File: src/rtl/seq_mul_param_if.sv
// Handshake/operand bundle for seq_mul_param: requester drives start and
// operands, the multiplier returns busy, done and the registered product.
interface seq_mul_param_if #(
  parameter int WIDTH = 8
);
  logic                   start;
  logic                   signed_mode;
  logic [WIDTH-1:0]       a;
  logic [WIDTH-1:0]       b;
  logic                   busy;
  logic                   done;
  logic [2*WIDTH-1:0]     prod;

  modport master (
    output start, signed_mode, a, b,
    input  busy, done, prod
  );

  modport slave (
    input  start, signed_mode, a, b,
    output busy, done, prod
  );
endinterface

File: src/rtl/seq_mul_param.sv
// Sequential shift-add multiplier: magnitudes are multiplied unsigned over
// WIDTH cycles, then the sign is applied once in FIX. Fixed WIDTH+2 latency.
module seq_mul_param #(
  parameter int WIDTH     = 8,
  parameter bit SIGNED_EN = 1'b1
) (
  input  logic            clk,
  input  logic            reset,
  seq_mul_param_if.slave  bus
);

  localparam int CW = $clog2(WIDTH);

  typedef enum logic [1:0] {
    IDLE,
    CALC,
    FIX,
    DONE
  } state_t;

  state_t              state;
  state_t              state_next;
  logic [CW-1:0]       count;
  logic [WIDTH-1:0]    mcand;
  logic [2*WIDTH-1:0]  acc;
  logic                neg;
  logic [2*WIDTH-1:0]  prod_q;

  logic                sm;
  logic [WIDTH-1:0]    abs_a;
  logic [WIDTH-1:0]    abs_b;
  logic [WIDTH:0]      sum;
  logic                last;

  assign sm    = bus.signed_mode & SIGNED_EN;
  assign abs_a = (sm && bus.a[WIDTH-1]) ? -bus.a : bus.a;
  assign abs_b = (sm && bus.b[WIDTH-1]) ? -bus.b : bus.b;
  assign last  = (count == CW'(WIDTH - 1));

  // The add carry lives only in sum; it is shifted straight into the top of
  // the accumulator, so no separate carry flop is needed between cycles.
  assign sum = {1'b0, acc[2*WIDTH-1:WIDTH]} + (acc[0] ? {1'b0, mcand} : '0);

  always_ff @(posedge clk) begin
    if (!reset) begin
      state <= IDLE;
    end else begin
      state <= state_next;
    end
  end

  always_comb begin
    state_next = state;
    unique case (state)
      IDLE:    if (bus.start) state_next = CALC;
      CALC:    if (last)      state_next = FIX;
      FIX:     state_next = DONE;
      DONE:    state_next = IDLE;
      default: state_next = IDLE;
    endcase
  end

  always_ff @(posedge clk) begin
    if (!reset) begin
      count  <= '0;
      mcand  <= '0;
      acc    <= '0;
      neg    <= 1'b0;
      prod_q <= '0;
    end else begin
      unique case (state)
        IDLE: begin
          if (bus.start) begin
            neg   <= sm & (bus.a[WIDTH-1] ^ bus.b[WIDTH-1]);
            mcand <= abs_a;
            acc   <= {{WIDTH{1'b0}}, abs_b};
            count <= '0;
          end
        end
        CALC: begin
          acc   <= {sum, acc[WIDTH-1:1]};
          count <= count + 1'b1;
        end
        FIX: begin
          prod_q <= neg ? -acc : acc;
        end
        default: begin
        end
      endcase
    end
  end

  assign bus.busy = (state == CALC) || (state == FIX);
  assign bus.done = (state == DONE);
  assign bus.prod = prod_q;

endmodule

File: src/flat_wrapper.sv
// flat-port wrapper written by rule: the top's interface ports become plain ports
module seq_mul_param_flat 
#(
  parameter int WIDTH     = 8,
  parameter bit SIGNED_EN = 1'b1
)
  (clk, reset, bus_start, bus_signed_mode, bus_a, bus_b, bus_busy, bus_done, bus_prod);
  seq_mul_param_if #(.WIDTH(WIDTH)) bus_i ();
  input  logic clk;
  input  logic reset;
  input wire logic [$bits(bus_i.start)-1:0] bus_start;
  input wire logic [$bits(bus_i.signed_mode)-1:0] bus_signed_mode;
  input wire logic [$bits(bus_i.a)-1:0] bus_a;
  input wire logic [$bits(bus_i.b)-1:0] bus_b;
  output wire logic [$bits(bus_i.busy)-1:0] bus_busy;
  output wire logic [$bits(bus_i.done)-1:0] bus_done;
  output wire logic [$bits(bus_i.prod)-1:0] bus_prod;
  assign bus_i.start = bus_start;
  assign bus_i.signed_mode = bus_signed_mode;
  assign bus_i.a = bus_a;
  assign bus_i.b = bus_b;
  assign bus_busy = bus_i.busy;
  assign bus_done = bus_i.done;
  assign bus_prod = bus_i.prod;
  seq_mul_param #(.WIDTH(WIDTH), .SIGNED_EN(SIGNED_EN)) u_core (.clk(clk), .reset(reset), .bus(bus_i));
endmodule
File: config.mk
export PLATFORM = asap7
export DESIGN_NAME = seq_mul_param_flat
export DESIGN_NICKNAME = d
export VERILOG_FILES = /design/src/rtl/seq_mul_param_if.sv /design/src/rtl/seq_mul_param.sv /design/src/flat_wrapper.sv
export SDC_FILE = /design/constraint.sdc
export NUM_CORES = 1
export LEC_CHECK = 0
export ABC_AREA = 1
export BUFFER_PORTS_ARGS = -buffer_cell BUFx2_ASAP7_75t_R
export CORE_AREA = 1.2 1.2 12.7 12.9
export CORNER = WC
export CTS_CLUSTER_SIZE = 16
export DETAILED_ROUTE_END_ITERATION = 10
export DIE_AREA = 0 0 13.9 14.1
export PLACE_DENSITY = 0.55
export SLEW_MARGIN = 20
export SYNTH_ARGS = -nofsm -noshare
export SYNTH_HDL_FRONTEND = slang
export SYNTH_SLANG_ARGS = --single-unit
File: constraint.sdc
# times in ps, capacitances in fF
create_clock -name clk -period 890 [get_ports clk]
set_input_delay 178 -clock clk [delete_from_list [all_inputs] [get_ports clk]]
set_output_delay 178 -clock clk [all_outputs]
set_load 10 [all_outputs]
==> impl_metrics.toml, run 1 <==
[status]
status = "completed"

[placement]
gp_congestion = 0.5320
dp_hpwl_microns = 696.1
place_area_sq_um = 52.28
io_buffers = 37
dp_slack_ps = 247.2

[synth]
synth_cells = 420
syn_area_sq_um = 49.18
ys_seq_area_share_pct = 27.28
ys_ff_latch = 46
yosys_warnings = 1
avgSynthCellArea_sq_um = 0.1171
syn_nets = 440
synth_cell_types = 29

[drt]
vias = 3180
ant_nets = 0
drtIter0Drc = 43
vias_per_cell = 6.034
drcViolationCount = 0
wl_microns = 869
firstDrtPassIters = 4
routedWlPerCell_microns = 1.649

[timing]
finalHoldViolCount = 0
finalSetupTns_ps = 0
min_period_over_period_pct = 83.12
min_period_ps = 739.7
final-setup-viol-count = 0
slew_viol_final = 0
slew_headroom_pct = 34.40
finalClockSkew_ps = 8.127
timing.final.ws_setup_ps = 150.3
rsz0062_at_grt = "false"
fmax_mhz = 1352
worst_slew_pin_slew_ps = 209.9

[finish]
finalNetCount = 462
final_area_sq_um = 53.01
final_common_cell = "INVx1"
antennaDiodeCount = 0
drive_above_1_share_pct = 32.96
area_growth_pct = 7.798
final_cell_mix = "INVx1 (72), DFFHQNx1 (46), AOI21x1 (44), BUFx2 (44), AO21x1 (35)"

[run]
drv_cap = 0

[floorplanning]
num_rows = 42
dieArea_sq_um = 196.0
fp.coreArea_sq_um = 129.8
io_pins = 38
die_h_microns = 14.10
dieWidth_microns = 13.90
start_util_pct = 37.88

[clock_network]
cts_max_level = 2
clkSlewWorstSetupHoldPaths_ps = 40
post_cts_resized = 0
clock_sinks = 46
numCtsBuffers = 5
cts_tree = "done"
postCtsSetupBuffers = 0
cts_root_buffer = "BUFx4"
cts_hold_buffers = 0
clock_path_buffers = 2
clk_latency_ps = 85

[grt]
grt_max_degree = 29
m4_usage_pct = 1.552
grt_pass1_vias = 3063
grt.busiest_layer = "M2"
grt_pass1_wl_microns = 1467
m3_usage_pct = 10.64
grt-ovfl-total = 0
grtUsagem2_pct = 14.68
grt_usage_pct = 5.815

[critical_path]
required_ps = 712
worstSetupEndpointType = "output port"
critPathMaxFanout = 17
cp-start-kind = "register"
path_class = "register to output port"
arrival_ps = 562

[power_and_ir_drop]
irDropWorstVdd_mv = 0.5559
fin_total_pwr_mw = 0.1368
p_leak_nw = 635.2
power_density_nw_per_um2 = 2580

[worst_hold_path]
hp-class = "register to register"
[registers in the layout (all words and copies together) (netlist names)]
register	flops
u_core.acc	16
u_core.bus.prod	16
u_core.mcand	8
u_core.count	3
u_core.state	2
u_core.neg	1
[worst max-delay path, stage by stage, from the launching register on]
cell and delay [ps]:
DFFHQNx1 145, NOR2x2 95, INVx1 129, NAND2x1 37, BUFx2 66
[logic make-up (layout without fill, tap and decap cells)]
family | after synthesis | count (layout) | synth area share (%)
simple gates | 103 | 103 | 22.03
compound gates | 146 | 146 | 31.72
buf+inv | 103 | 126 | 11.80
flops | 46 | 46 | 27.28
xor+xnor | 22 | 22 | 7.175
[per-layer routing]
metal  vias to the layer above  routed length [microns]
M7                           -                        0
M6                           0                        0
M5                           0                       15
M4                          14                       56
M3                         111                      387
M2                        1681                      410
M1                        1374                        -
[final timing paths]
check	start	end	slack, ps	cells past startpoint
max	u_core.state[0]$_SDFFE_PN0P_	bus_busy	150	4
min	u_core.bus.prod[13]$_SDFFE_PN0P_	u_core.bus.prod[13]$_SDFFE_PN0P_	98	2
max reg2reg	u_core.acc[0]$_SDFFE_PN0P_	u_core.acc[12]$_SDFFE_PN0P_	356	9
min reg2reg	u_core.bus.prod[13]$_SDFFE_PN0P_	u_core.bus.prod[13]$_SDFFE_PN0P_	98	2
[power breakdown]
group,internal [mW],switching [mW]
Combinational,0.0208,0.0308
Clock,0.0100,0.0154
Sequential,0.0547,0.00441
Total,0.0855,0.0506
[synth_stat cells]
cell type / instances / share of area [%]
AND3x4: 1 / 0.42
AND3x1: 8 / 1.4
INVx3: 1 / 0.15
OA21x2: 32 / 6.6
DFFHQNx1: 46 / 27
NOR2x2: 5 / 1.5
BUFx2: 23 / 3.4
XOR2x2: 19 / 6.2
OR3x1: 3 / 0.53
AO32x1: 2 / 0.47
NOR2x1: 31 / 5.5
NOR3x2: 5 / 3.0
AOI211x1: 1 / 0.36
AND2x2: 12 / 2.1
NAND2x1: 32 / 5.7
AO21x1: 35 / 6.2
BUFx12f: 2 / 1.1
OAI21x1: 22 / 5.2
NAND2x2: 2 / 0.59
BUFx4f: 1 / 0.24
OR2x2: 2 / 0.36
BUFx3: 1 / 0.18
OA211x2: 10 / 2.4
NAND3x2: 1 / 0.59
NOR3x1: 1 / 0.33
INVx1: 72 / 6.4
AOI21x1: 44 / 10
INVx2: 3 / 0.36
XNOR2x2: 3 / 0.98
[final cells by class]
class | instances | area [sq um]
Sequential cell | 46 | 13.41
Timing Repair Buffer | 42 | 3.062
Multi-Input combinational cell | 271 | 29.96
Clock inverter | 1 | 0.07290
Clock buffer | 7 | 0.6561
Fill cell | 726 | 76.81
Inverter | 76 | 3.397
Tap cell | 84 | 2.449
[metrics by stage]
step / util [%] / hold WS, ps / std cells
CTS: 40.84 / 99.15 / 527
floorplan: - / 95.39 / 420
global route: 40.84 / 103.6 / 527
finish: 40.84 / 98.12 / 527
detailed placement: 40.27 / 98.43 / 519
global placement: 40.27 / 98.19 / 519
Note: power is estimated with default switching activity, not from simulation.
==> inputs of run 2 (changes only) <==
- PLACE_DENSITY: 0.55 -> 0.57
- clock period: 890 -> 660 ps (I/O delays scaled with it)
==> run 2 against run 1 <==
  * Clock skew down 1.7 ps
  * Total power grew 47%
  * Flip-flop and latch count unchanged
  * Largest power group unchanged
==> impl_metrics.toml, run 2 (synthesis gave the netlist of run 1 again) <==
[status]
status = "completed"

[floorplanning]
num_rows = 42
dieWidth_microns = 13.90
die_h_microns = 14.10
start_util_pct = 37.88
fp.coreArea_sq_um = 129.8
io_pins = 38
dieArea_sq_um = 196.0

[finish]
final_cell_mix = "INVx1 (72), DFFHQNx1 (46), BUFx2 (45), AOI21x1 (44), AO21x1 (35)"
drive_above_1_share_pct = 33.41
final_common_cell = "INVx1"
antennaDiodeCount = 0
postLayoutCoreUtil_pct = 41.42
finalNetCount = 465
area_growth_pct = 9.340

[grt]
grt_usage_pct = 5.434
grt_max_degree = 29
grt_pass1_vias = 3037
grt_pass1_wl_microns = 1399
grt-ovfl-total = 0

[worst_hold_path]
hp-class = "input port to register"

[clock_network]
postCtsSetupBuffers = 0
cts_max_level = 2
cts_hold_buffers = 0
post_cts_resized = 0
cts_tree = "done"
clk_latency_ps = 84
clkSlewWorstSetupHoldPaths_ps = 42
clock_path_buffers = 2
cts_root_buffer = "BUFx4"
clock_sinks = 46
numCtsBuffers = 5

[drt]
vias = 3150
firstDrtPassIters = 3
ant_nets = 0
routedWlPerCell_microns = 1.564
drtIter0Drc = 61
vias_per_cell = 5.943
drcViolationCount = 0
wl_microns = 829

[critical_path]
worstSetupEndpointType = "output port"
reg2reg_from = "u_core.acc[0]$_SDFFE_PN0P_"
critPathMaxFanout = 17
arrival_ps = 449
critPathCapture = "bus_busy"
r2r_cells = 8
rr_endpoint = "u_core.bus.prod[9]$_SDFFE_PN0P_"
crit_family = "flip-flops"
cp.depth = 4
path_class = "register to output port"
r2r_slack_ps = 180
required_ps = 528
path_cells = "NOR2x2, INVx1, NAND2x1, BUFx2"
crit_path_max_incr_delay_ps = 146
path_buf_inv = 2
critPathLaunch = "u_core.state[0]$_SDFFE_PN0P_"
cpMaxStageDelayCell = "DFFHQNx1"
cp-start-kind = "register"

[power_and_ir_drop]
power.internal_mw = 0.1318
p_leak_nw = 651.6
irDropWorstVdd_mv = 0.9206
switching_share_pct = 34.27
clkPwrFrac_pct = 25.5
p_comb_share_pct = 35.0
power_switching_mw = 0.06905
power_density_nw_per_um2 = 3746
seqPwrFrac_pct = 39.5

[timing]
slew_headroom_pct = 29.94
finalHoldViolCount = 0
finalSetupTns_ps = 0
fmax_mhz = 1721
min_period_ps = 581.1
timing.final.ws_setup_ps = 78.90
holdWs_ps = 81.99
finalClockSkew_ps = 6.379
min_period_over_period_pct = 88.05
rsz0062_at_grt = "false"
final-setup-viol-count = 0
slew_viol_final = 0
worst_slew_pin_slew_ps = 224.2

[placement]
gp_congestion = 0.5373
dp_slack_ps = 177.8
dp_hpwl_microns = 687.8
io_buffers = 37

[run]
drv_cap = 0
run 2: cell count changes in the layout (fill, tap and decap cells not counted):
cell	previous run	this run
INVx3	2	1
BUFx4f	0	1
BUFx2	44	45
BUFx10	0	1
BUFx24	0	1
run 2: area by class of cell:
cell class	instances	area, sq um
fillers	693	76.05
multi-input cells	271	29.96
flip-flops and latches	46	13.41
inverters	76	3.397
repair buffers	45	3.281
well taps	84	2.449
clock buffers	8	1.268
run 2: worst min path at each step:
stage	startpoint	end	slack, ps	cells after the start
global route	bus_a[7]	u_core.mcand[7]$_SDFFE_PN0P_	81	3
detailed placement	u_core.count[1]$_SDFFE_PN0P_	u_core.count[1]$_SDFFE_PN0P_	101	2
CTS	bus_a[7]	u_core.mcand[7]$_SDFFE_PN0P_	82	3
floorplan	u_core.bus.prod[10]$_SDFFE_PN0P_	u_core.bus.prod[10]$_SDFFE_PN0P_	95	2
global placement	u_core.bus.prod[10]$_SDFFE_PN0P_	u_core.bus.prod[10]$_SDFFE_PN0P_	99	2
finish	bus_a[7]	u_core.mcand[7]$_SDFFE_PN0P_	82	3
run 2: metrics by stage:
stage | area [sq um] | instances | power, mW
after CTS | 53.77 | 530 | 0.2028
after floorplan | 49.18 | 420 | 0.1466
after global routing | 53.77 | 530 | 0.2081
after global placement | 52.50 | 522 | 0.1531
after detailed placement | 52.50 | 522 | 0.1535
final | 53.77 | 530 | 0.2015
run 2: metal layers:
layer	vias up	routed length, microns	global-route usage, %
M7	-	0	0
M3	88	366	10.13
M6	0	0	0
M4	16	50	1.532
M2	1666	391	13.32
M5	0	21	1.496
M1	1380	-	-
run 2: power by group through the flow:
stage | Clock [mW] | Sequential, mW | Combinational [mW]
3_5_place_dp | 0 | 0.0825 | 0.0710
3_3_place_gp | 0 | 0.0823 | 0.0707
2_1_floorplan | 0 | 0.0811 | 0.0655
4_1_cts | 0.0520 | 0.0797 | 0.0711
6_report | 0.0514 | 0.0796 | 0.0705
5_1_grt | 0.0538 | 0.0801 | 0.0742
run 2: worst min-delay path: cells and delay by family:
kind,cells,cell delay [ps]
buffers and inverters,1,31
AO/OA/AOI/OAI,2,27
